===== config.mk =====
export PLATFORM = asap7
export DESIGN_NAME = snake_mover
export DESIGN_NICKNAME = d
export VERILOG_FILES = /design/src/rtl/snake_pkg.sv /design/src/rtl/snake_next_head.sv /design/src/rtl/snake_mover.sv
export SDC_FILE = /design/constraint.sdc
export NUM_CORES = 1
export LEC_CHECK = 0
export BUFFER_PORTS_ARGS = -buffer_cell BUFx3_ASAP7_75t_R
export CORE_ASPECT_RATIO = 1.25
export CORE_UTILIZATION = 63
export CORNER = TC
export DETAILED_ROUTE_END_ITERATION = 7
export GPL_TIMING_DRIVEN = 0
export PLACE_DENSITY = 0.84
export SYNTH_ARGS = -nofsm -noshare
export SYNTH_HDL_FRONTEND = slang
export SYNTH_SLANG_ARGS = --single-unit

===== constraint.sdc =====
# times in ps, capacitances in fF
create_clock -name clk -period 1700 [get_ports clk]
set_input_delay 85 -clock clk [delete_from_list [all_inputs] [get_ports clk]]
set_output_delay 85 -clock clk [all_outputs]
set_load 10 [all_outputs]

===== src/rtl/snake_pkg.sv =====
// Shared types for the snake body engine: direction codes, FSM states,
// and the helper that finds the opposite direction.
package snake_pkg;

    localparam logic [1:0] DIR_LEFT  = 2'b00;
    localparam logic [1:0] DIR_RIGHT = 2'b01;
    localparam logic [1:0] DIR_UP    = 2'b10;
    localparam logic [1:0] DIR_DOWN  = 2'b11;

    typedef enum logic [2:0] {
        ST_IDLE,
        ST_CALC,
        ST_SCAN,
        ST_MOVE,
        ST_DEAD
    } state_t;

    // Opposite directions differ only in the low bit.
    function automatic logic [1:0] reverse_of(input logic [1:0] d);
        return {d[1], ~d[0]};
    endfunction

endpackage


===== src/rtl/snake_next_head.sv =====
// Candidate head cell for one move. Build with SNAKE_WRAP_EN defined to wrap
// at the grid edges instead of reporting a wall hit.
module snake_next_head
    import snake_pkg::*;
#(
    parameter int POS_W  = 10,
    parameter int WIDTH  = 32,
    parameter int HEIGHT = 24
) (
    input  logic [POS_W-1:0] head,
    input  logic [1:0]       dir,
    output logic [POS_W-1:0] nh,
    output logic             wall_hit
);

    localparam logic [POS_W-1:0] W_P      = POS_W'(WIDTH);
    localparam logic [POS_W-1:0] ONE_P    = POS_W'(1);
    localparam logic [POS_W-1:0] LAST_COL = POS_W'(WIDTH - 1);
    localparam logic [POS_W-1:0] LAST_ROW = POS_W'(HEIGHT - 1);
`ifdef SNAKE_WRAP_EN
    localparam logic [POS_W-1:0] WRAP_V   = POS_W'((HEIGHT - 1) * WIDTH);
`endif

    logic [POS_W-1:0] col;
    logic [POS_W-1:0] row;

    assign col = head % W_P;
    assign row = head / W_P;

    always_comb begin
        nh       = head;
        wall_hit = 1'b0;
        case (dir)
            DIR_LEFT: begin
                if (col == '0) begin
`ifdef SNAKE_WRAP_EN
                    nh = head + LAST_COL;
`else
                    wall_hit = 1'b1;
`endif
                end else begin
                    nh = head - ONE_P;
                end
            end
            DIR_RIGHT: begin
                if (col == LAST_COL) begin
`ifdef SNAKE_WRAP_EN
                    nh = head - LAST_COL;
`else
                    wall_hit = 1'b1;
`endif
                end else begin
                    nh = head + ONE_P;
                end
            end
            DIR_UP: begin
                if (row == '0) begin
`ifdef SNAKE_WRAP_EN
                    nh = head + WRAP_V;
`else
                    wall_hit = 1'b1;
`endif
                end else begin
                    nh = head - W_P;
                end
            end
            default: begin
                if (row == LAST_ROW) begin
`ifdef SNAKE_WRAP_EN
                    nh = col;
`else
                    wall_hit = 1'b1;
`endif
                end else begin
                    nh = head + W_P;
                end
            end
        endcase
    end

endmodule


===== src/rtl/snake_mover.sv =====
// Snake body engine: body list, direction filter, growth and multi-cycle
// self-collision scan. SNAKE_WRAP_EN selects edge wrapping in snake_next_head.
module snake_mover
    import snake_pkg::*;
#(
    parameter int MAX_LEN  = 16,
    parameter int POS_W    = 10,
    parameter int WIDTH    = 32,
    parameter int HEIGHT   = 24,
    parameter int LEN_W    = 5,
    parameter int INIT_LEN = 3,
    parameter int INIT_POS = 400
) (
    input  logic                     clk,
    input  logic                     rst,
    input  logic                     step,
    input  logic                     grow,
    input  logic                     dir_valid,
    input  logic [1:0]               dir_req,
    output logic [MAX_LEN*POS_W-1:0] body,
    output logic [LEN_W-1:0]         len,
    output logic [1:0]               dir,
    output logic                     busy,
    output logic                     done,
    output logic                     dead
);

    state_t           state, state_nx;
    logic [POS_W-1:0] seg [MAX_LEN];
    logic [POS_W-1:0] nh, nh_c, seg_k;
    logic             wall_hit;
    logic [1:0]       pend_dir;
    logic             grow_l;
    logic [LEN_W-1:0] k, scan_lim;
    logic             accept;

    snake_next_head #(
        .POS_W (POS_W),
        .WIDTH (WIDTH),
        .HEIGHT(HEIGHT)
    ) u_next_head (
        .head    (seg[0]),
        .dir     (dir),
        .nh      (nh_c),
        .wall_hit(wall_hit)
    );

    // done also marks the final busy cycle, so a step there is dropped.
    assign accept   = step && (state == ST_IDLE) && !done;
    assign busy     = ((state != ST_IDLE) && !dead) || done;
    assign scan_lim = grow_l ? len : len - LEN_W'(1);

    always_comb begin
        seg_k = seg[0];
        for (int i = 0; i < MAX_LEN; i++) begin
            if (k == LEN_W'(i)) seg_k = seg[i];
        end
    end

    for (genvar g = 0; g < MAX_LEN; g++) begin : g_pack
        assign body[g*POS_W +: POS_W] = seg[g];
    end

    always_ff @(posedge clk or posedge rst) begin
        if (rst) state <= ST_IDLE;
        else     state <= state_nx;
    end

    always_comb begin
        state_nx = state;
        case (state)
            ST_IDLE: if (accept) state_nx = ST_CALC;
            ST_CALC: begin
                if (wall_hit)             state_nx = ST_DEAD;
                else if (scan_lim == '0)  state_nx = ST_MOVE;
                else                      state_nx = ST_SCAN;
            end
            ST_SCAN: begin
                if (seg_k == nh)                      state_nx = ST_DEAD;
                else if (k + LEN_W'(1) == scan_lim)   state_nx = ST_MOVE;
            end
            ST_MOVE: state_nx = ST_IDLE;
            default: state_nx = ST_DEAD;
        endcase
    end

    always_ff @(posedge clk or posedge rst) begin
        if (rst) begin
            for (int i = 0; i < MAX_LEN; i++)
                seg[i] <= POS_W'(INIT_POS - ((i < INIT_LEN) ? i : INIT_LEN - 1));
            len      <= LEN_W'(INIT_LEN);
            dir      <= DIR_RIGHT;
            pend_dir <= DIR_RIGHT;
            grow_l   <= 1'b0;
            nh       <= '0;
            k        <= '0;
            done     <= 1'b0;
            dead     <= 1'b0;
        end else begin
            done <= 1'b0;
            if (dir_valid) pend_dir <= dir_req;
            case (state)
                ST_IDLE: begin
                    if (accept) begin
                        dir    <= (pend_dir == reverse_of(dir)) ? dir : pend_dir;
                        // Growth at full length is dropped here, so the scan
                        // and the move both treat it as a plain move.
                        grow_l <= grow && (len < LEN_W'(MAX_LEN));
                    end
                end
                ST_CALC: begin
                    nh <= nh_c;
                    k  <= '0;
                end
                ST_SCAN: k <= k + LEN_W'(1);
                ST_MOVE: begin
                    for (int i = MAX_LEN - 1; i > 0; i--) seg[i] <= seg[i-1];
                    seg[0] <= nh;
                    if (grow_l) len <= len + LEN_W'(1);
                    done <= 1'b1;
                end
                default: begin
                    if (!dead) begin
                        dead <= 1'b1;
                        done <= 1'b1;
                    end
                end
            endcase
        end
    end

endmodule


# Word-level counts from Yosys, hierarchy flattened
# Index checks and enable logic that the tools add are counted.
[op_classes] n_mul=0 n_reduce_logical=20 shifts=0 bitwise=2 mux=35 n_lt_le_gt_ge=1 add_sub_neg=7 n_eq_ne=27 div=0
[op_table] cell="$mux 10" count=19
[op_table] cell="$eq 5x4->1 const B" count=8
[op_table] cell="$pmux 10 s3" count=1
[op_table] cell="$eq 5x3->1 const B" count=4
[op_table] cell="$logic_not 10->1" count=2
[op_table] cell="$mux 3" count=4
[op_table] cell="$pmux 3 s4" count=1
[op_table] cell="$add 10x1->10 const B" count=1
[op_table] cell="$add 10x6->10 const B" count=1
[op_table] cell="$add 5x1->5 const B" count=2
[op_table] cell="$eq 10x10->1" count=1
[op_table] cell="$eq 5x2->1 const B" count=2
[op_table] cell="$eq 5x5->1 const B" count=2
[op_table] cell="$pmux 5 s2" count=1
[op_table] cell="$sub 10x1->10 const B" count=1
[op_table] cell="$sub 10x6->10 const B" count=1
[op_table] cell="$eq 3x2->1 const B" count=2
[op_table] cell="$mux 1" count=6
[op_table] cell="$reduce_and 2->1" count=3
[op_table] cell="$eq 5x1->1 const B" count=1
[op_table] cell="$eq 5x5->1" count=1
[op_table] cell="$logic_not 5->1" count=1
[op_table] cell="$lt 5x5->1 const B" count=1
[op_table] cell="$mux 5" count=1
[op_table] cell="20 further kinds" count=25
[totals] latch_bits=0 mem_bits_ro=0 memories=0 input_bits=7 mem_bits_rw=0 ff_bits=190

# Depth between registers and ports, before layout
# Gate-level depths: netlist (run 1).
[logic_depth] ltp_word=19 mapped_depth=14 ltp_nobuf=12

# Cells and area by module
# Synthesis (run 1) repeated with hierarchy kept, for this count alone.
[hier_totals] cells_unflattened=1154 area_unflattened_um2=160.467
[modules_own_cells] mod="snake_mover" seq_area_each_um2=72.025 cells_each=1068 n_inst=1 area_per_inst_um2=152.463
[modules_own_cells] mod="snake_next_head" seq_area_each_um2=0.000 cells_each=86 n_inst=1 area_per_inst_um2=8.004

# Worst setup path after synthesis (run 1)
# Ideal clock, no wire load.
[synth_path] kind="flip-flop to flip-flop" start="reg k[2]" end="reg state[0]" period_less_slack_ps=460.1 arrival_time_ps=433.6 required_ps=1673.5 setup_slack_ps=1239.9 path_stages_with_launch=14 n_path_buf=2 setup_ps=26.5 path_cell_list="DFFASRHQNx1 BUFx3 OR4x1 BUFx3 OA22x2 OA211x2 AO221x1 OA211x2 OA21x2 XNOR2x1 OA221x2 AND4x2 OR3x1 AOI22x1"
[synth_via] elab_chain_cells=19 word_cells_on_any_way=37
[synth_rtl] element="from (decl)" line_no="snake_mover.sv:34" rtl="logic [LEN_W-1:0] k, scan_lim;"
[synth_rtl] element="from (signal assigned)" line_no="snake_mover.sv:115" rtl="ST_SCAN: k <= k + LEN_W'(1);"
[synth_rtl] element="$eq 5x1->1" line_no="snake_mover.sv:56" rtl="if (k == LEN_W'(i)) seg_k = seg[i];"
[synth_rtl] element="$mux 10 (15 in series)" line_no="snake_mover.sv:56"
[synth_rtl] element="$eq 10x10->1" line_no="snake_mover.sv:79" rtl="if (seg_k == nh) state_nx = ST_DEAD;"
[synth_rtl] element="$mux 3 / $ne 3x3->1 (equally long branches)"
[synth_rtl] element="$pmux 3 s4 / $reduce_and 2->1 (equally long branches)"
[synth_rtl] element="to (signal assigned)" line_no="snake_mover.sv:66" rtl="else state <= state_nx;"
[synth_rtl] element="to (decl)" line_no="snake_mover.sv:28" rtl="state_t state, state_nx;"
# Several ways; a longest one is shown, not always the timed one.
# A chain may end at the register's enable or synchronous reset.

# Worst setup path in the final report (run 1)
[layout_path] start="reg k[4]" end="reg state[1]"
# The elaborated chain is that of the path after synthesis.

==> results of run 1 <==
[metal layers]
| layer | wire length [µm] | part of all wire, % |
|---|---|---|
| M6 | 0 | 0 |
| M4 | 541 | 14 |
| M5 | 129 | 3.3 |
| M3 | 2110 | 53 |
| M2 | 1190 | 30 |
| M7 | 0 | 0 |
[cells by family after synthesis]
kind of cell	count (synthesis)
other	1
DFF	190
xor gates and xnor gates	24
and+or+nand+nor	320
buffers and inverters	265
AOI/OAI and AO/OA	358
[final timing paths]
check	start	end	slack [ps]	depth (start not counted)
setup / recovery	k[4]	state[1]	1198	13
min in group clk	step	state[0]	18	3
hold / removal	rst	body[110]	9	2
setup reg to reg	k[4]	state[1]	1198	13
hold reg to reg	dead	dead	59	1
max in group asynchronous	rst	body[8]	1495	5
[registers in the layout (all words and copies together), names as in the netlist]
signal,cells
state,3
done,1
k,5
body,160
grow_l,1
nh,10
dir,2
dead,1
pend_dir,2
len,5
[cell type report]
| type | instances | area (µm²) | area share, % |
|---|---|---|---|
| repair buffers | 180 | 17.1 | 8.81 |
| multi-input cells | 702 | 74.0 | 38.0 |
| inverters | 191 | 8.46 | 4.34 |
| tie cells | 190 | 8.31 | 4.27 |
| clock inverters | 10 | 1.17 | 0.599 |
| well taps | 130 | 3.79 | 1.95 |
| plain buffers | 74 | 5.73 | 2.94 |
| clock buffers | 22 | 4.07 | 2.09 |
| flip-flops and latches | 190 | 72.0 | 37.0 |
[critical path: stages (launching register included)]
cell and delay, ps:
DFFASRHQNx1 77, INVx1 40, OR5x1 52, BUFx6f 25
OA22x2 26, OA211x2 37, AO221x1 30, OA211x2 40
OA21x2 27, XNOR2x2 28, AND4x1 32, AND4x2 41
NOR2x1 12, AO21x1 24
[where the power goes]
| part | total [W] | switching, W | internal [W] |
|---|---|---|---|
| Combinational | 0.00000796 | 0.00000608 | 0.00000171 |
| Sequential | 0.0000721 | 0.000000121 | 0.0000719 |
| Clock | 0.000103 | 0.0000509 | 0.0000518 |
[metrics by stage]
stage	utilization (%)	worst slack, ps	area (µm²)
after floorplan	-	752	169
after global placement	75.3	541	188
after detailed placement	76.0	1202	189
after CTS	78.1	1201	195
after global routing	78.1	1188	195
final	78.1	1198	195
[cells in the final DEF, fill, tap and decap left out, types with 7 or more instances in the layout]
cell	Yosys	routed
OA22x2	19	19
AO222x2	8	8
AND3x1	26	26
AO21x1	43	43
AND4x1	11	11
AO211x2	9	9
BUFx3	3	179
AND2x2	19	19
XNOR2x2	18	18
TIEHIx1	1	190
INVx1	189	188
OAI21x1	10	10
NAND2x1	182	182
BUFx10	0	17
NOR2x1	13	13
AND5x1	15	15
AO221x1	11	11
OR3x1	27	27
OA21x2	202	202
AOI21x1	12	12
OR5x1	7	7
INVx4	1	7
OR4x1	11	11
OA211x2	22	22
DFFASRHQNx1	190	190
BUFx2	67	69
==> results.yml, run 1 <==
sta:
  rsz0062_at_grt: "no"
  max_freq_mhz: 1990
  hold_viol_final: 0
  hold_ws_ps: 8.59
  finClkSkew_ps: 6.70
  fin_crit_ps: 502
  slew_viol_final: 0
  slew-limit-headroom_pct: 73.2
  setup_viol: 0
  fin_setup_tns_ps: 0
  period_share_pct: 29.5
  max_slew.worst_pin.slew_ps: 85.7
cts:
  htree_levels: 4
  cts.sinks: 190
  hold_buffers: 0
  postCtsSetupBuffers: 0
  cts_resized: 0
  cts_inserted_buffers: 17
  clkTransAtPathRegs_ps: 18
  cts_tree: "built"
  insertion_delay_ps: 88
  cts_root_buffer: "BUFx4"
  clk_path_buf_depth: 2
placement:
  dpl.hpwl_mm: 3.09
  gp_congestion: 0.629
  io_buffers: 176
  dp.cells: 1657
cells_and_area:
  insertedDiodeCount: 0
  syn2layout_area_growth_pct: 21.5
  fin_nets: 1553
  fillers: 1326
  instances_no_fill: 1689
  drive_gt1_share_pct: 39.0
floorplan:
  std_cell_rows: 65
  die_area_um2: 323
  core_area_um2: 249
  initial_core_util_pct: 64.3
  die_h_um: 19.8
  pin_count: 177
  die_x_um: 16.3
synth:
  synth-compound-area-share_pct: 25.6
  syn_inst: 1158
  synth_commonest_cells: "OA21x2, DFFASRHQNx1, INVx1"
  yosysSeqAreaShare_pct: 44.9
  async_flop_share_pct: 100
  synth-simple-area-share_pct: 18.2
  yosys-top-cells-area: "DFFASRHQNx1, OA21x2, NAND2x1, INVx1, BUFx2"
  synth.largest_area_cell: "DFFASRHQNx1"
  post_synth.cell_area_avg_um2: 0.138
  syn-cell-area_um2: 160
  ys_seq_elements: 190
  yosysWarnings: 1
  yosysUniqueCellTypes: 41
  synth.most_common_cell: "OA21x2"
  synth_flop_cell: "DFFASRHQNx1"
  synth_top_area_share_pct: 44.9
  synth_comb_area_leader: "compound AO/OA/AOI/OAI gates"
  synth_fa_ha_area_share_pct: 0
  synth-xor-area-share_pct: 2.41
route:
  drc: 0
  finalWirelength_mm: 3.97
  routedWlPerCell_um: 2.35
  num_vias: 12500
  drt-initial-drc-count: 402
  dr.pass1.iters: 4
  postRouteAntennaNets: 0
  via_per_inst: 7.43
setup_path:
  crit_path_start_kind: "register"
  cp.required_ps: 1778
  arrival_ps: 579
  worst-path-max-fanout: 10
  end_kind: "register"
  critPathKind: "register to register"
global_route:
  busiest_layer: "M3"
  grt_pass1_vias: 11300
  grt_pass1_wl_mm: 6.06
  grt_overflow: 0
  use_m2_pct: 32.6
  grt_use_m3_pct: 32.6
  grt.total_usage_pct: 14.9
  grt_max_degree: 51
  grt_util_m4_pct: 3.71
power_and_ir_drop:
  power_density_nw_per_um2: 938
  irDropWorstVdd_v: 0.000632
  leakagePower_nw: 199
  p_total_w: 0.000183
job:
  maxCapViolCount: 0
worst_hold_path:
  hold_path.class: "input port to async pin"
run_status:
  status: "finished clean"
Note: power is estimated with default switching activity, not from simulation.
==> run 2: changes to the inputs <==
--- a/config.mk
+++ b/config.mk
@@ -7,11 +7,11 @@
 export LEC_CHECK = 0
 export BUFFER_PORTS_ARGS = -buffer_cell BUFx3_ASAP7_75t_R
 export CORE_ASPECT_RATIO = 1.25
-export CORE_UTILIZATION = 63
+export CORE_UTILIZATION = 59
 export CORNER = TC
 export DETAILED_ROUTE_END_ITERATION = 7
 export GPL_TIMING_DRIVEN = 0
-export PLACE_DENSITY = 0.84
+export PLACE_DENSITY = 0.79
 export SYNTH_ARGS = -nofsm -noshare
 export SYNTH_HDL_FRONTEND = slang
 export SYNTH_SLANG_ARGS = --single-unit
==> constraint.sdc (replaced) <==
# times in ps, capacitances in fF
create_clock -name clk -period 475 [get_ports clk]
set_input_delay 23.75 -clock clk [delete_from_list [all_inputs] [get_ports clk]]
set_output_delay 23.75 -clock clk [all_outputs]
set_load 10 [all_outputs]
==> results.yml, run 2 (synthesis gave the netlist of run 1 again) <==
run_status:
  status: "finished with violations"
  failed_checks: "negative setup slack"
cts:
  insertion_delay_ps: 88
  cts_inserted_buffers: 17
  cts.sinks: 190
  htree_levels: 4
  clkTransAtPathRegs_ps: 18
  clk_path_buf_depth: 2
  cts_root_buffer: "BUFx4"
  cts_tree: "built"
route:
  drc: 0
  drt-initial-drc-count: 340
  via_per_inst: 7.34
  postRouteAntennaNets: 0
  num_vias: 12700
  dr.pass1.iters: 4
  finalWirelength_mm: 4.08
  routedWlPerCell_um: 2.37
sta:
  period_share_pct: 101
  slew-limit-headroom_pct: 53.2
  hold_viol_final: 0
  max_freq_mhz: 2080
  setup_viol: 3
  rsz0062_at_grt: "yes"
  fin_crit_ps: 480
  finClkSkew_ps: 6.37
  max_slew.worst_pin.slew_ps: 150
  slew_viol_final: 0
  setup_ws_ps: -5.15
cells_and_area:
  syn2layout_area_growth_pct: 23.0
  largest_register_ffs: 160
  drive_gt1_share_pct: 40.6
  layout_common_cells: "OA21x2, BUFx3, DFFASRHQNx1, TIEHIx1, INVx1"
  final-seq-area_um2: 72.0
  design_area_um2: 197
  insertedDiodeCount: 0
  instances_no_fill: 1724
  layout_commonest_cell: "OA21x2"
  fillers: 1495
  fin_nets: 1584
  multi_input_area_um2: 74.3
setup_path:
  cp-endpoint: "state[1]"
  cp.required_ps: 554
  rrSetupSlack_ps: -5
  arrival_ps: 559
  end_kind: "register"
  r2r-end: "state[1]"
  critPathKind: "register to register"
  reg2reg_depth: 13
  worst-path-max-fanout: 10
  crit_path_start_kind: "register"
  r2r-start: "k[2]"
  crit_start: "k[2]"
power_and_ir_drop:
  power_frac_seq_pct: 38.7
  power.share.combinational_pct: 4.3
  leakagePower_nw: 203
  p_int_w: 0.000458
  p_sw_w: 0.000207
  irDropWorstVdd_v: 0.00188
  power_density_nw_per_um2: 3380
  switching_share_pct: 31.1
  clkPwrFrac_pct: 57.0
floorplan:
  die_x_um: 16.7
  initial_core_util_pct: 60.3
  pin_count: 177
  std_cell_rows: 67
  die_area_um2: 342
  die_h_um: 20.4
  core_area_um2: 266
placement:
  dp.cells: 1659
  io_buffers: 176
  dpl.hpwl_mm: 3.10
  gp_congestion: 0.617
  placedInstanceArea_um2: 189
global_route:
  grt.total_usage_pct: 14.3
  grt_overflow: 0
  grt_pass1_wl_mm: 6.17
  grt_max_degree: 74
  grt_pass1_vias: 11400
worst_hold_path:
  hold_path.class: "input port to register"
job:
  maxCapViolCount: 0
run 2: through the flow:
step	power [W]	setup TNS, ps	setup WS [ps]	utilization (%)	hold WS, ps
after global placement	0.000288	-8404	-119	70.7	49.4
after floorplan	0.000285	0	14.9	-	30.1
after detailed placement	0.000290	-62.6	-23.2	71.0	47.1
after CTS	0.000665	-2.73	-2.24	74.1	0.374
after global routing	0.000681	-34.0	-12.9	74.2	1.23
final	0.000666	-9.21	-5.15	74.2	5.53
run 2: layer usage:
| metal | vias to the layer above | wire [µm] | share of wire, % | track usage (%) |
|---|---|---|---|---|
| M2 | 6984 | 1290 | 32 | 31.6 |
| M1 | 4518 | - | - | - |
| M3 | 1022 | 2190 | 54 | 31.7 |
| M7 | - | 0 | 0 | 0 |
| M4 | 128 | 475 | 12 | 3.15 |
| M5 | 0 | 117 | 2.9 | 3.29 |
| M6 | 0 | 0 | 0 | 0 |
run 2: worst min path at each step:
stage	startpoint	to	slack, ps	cells after the start
final	step	state[0]	6	6
after global routing	step	state[0]	1	6
after CTS	rst	body[97]	0.4	5
after detailed placement	rst	body[106]	47	2
after global placement	step	state[0]	49	3
after floorplan	step	state[0]	30	2
run 2: power by group through the flow:
stage               clock network [W]  logic [W]  registers [W]
global route                 0.000393  0.0000307       0.000257
global placement                    0  0.0000223       0.000265
CTS                          0.000380  0.0000278       0.000258
floorplan                           0  0.0000194       0.000265
finish                       0.000379  0.0000285       0.000258
detailed placement                  0  0.0000250       0.000265
run 2: timing repair:
item	CTS	global route
resized for setup	9	4
hold buffers	18	1
endpoints found under the hold margin	55	3
pin swaps	2	2
setup endpoints to repair	3	3
setup buffers	13	1
run 2: layout make-up:
cell class                      instances  area share, %
Sequential cell                       190           36.5
Multi-Input combinational cell        702           37.7
Inverter                              191           4.32
Clock buffer                           22           2.17
Timing Repair Buffer                  211           9.58
Clock inverter                         10          0.577
Buffer                                 74           2.98
Tap cell                              134           1.98
Tie cell                              190           4.21
run 2: worst max-delay path, stage by stage (launching register included):
cell and delay (ps):
DFFASRHQNx1 68, BUFx3 30, OR5x1 51, BUFx6f 24, OA22x2 26, OA211x2 36
AO221x1 31, OA211x2 39, OA21x2 27, XNOR2x2 29, AND4x1 30, AND4x2 40
NOR2x1 13, AO21x1 24
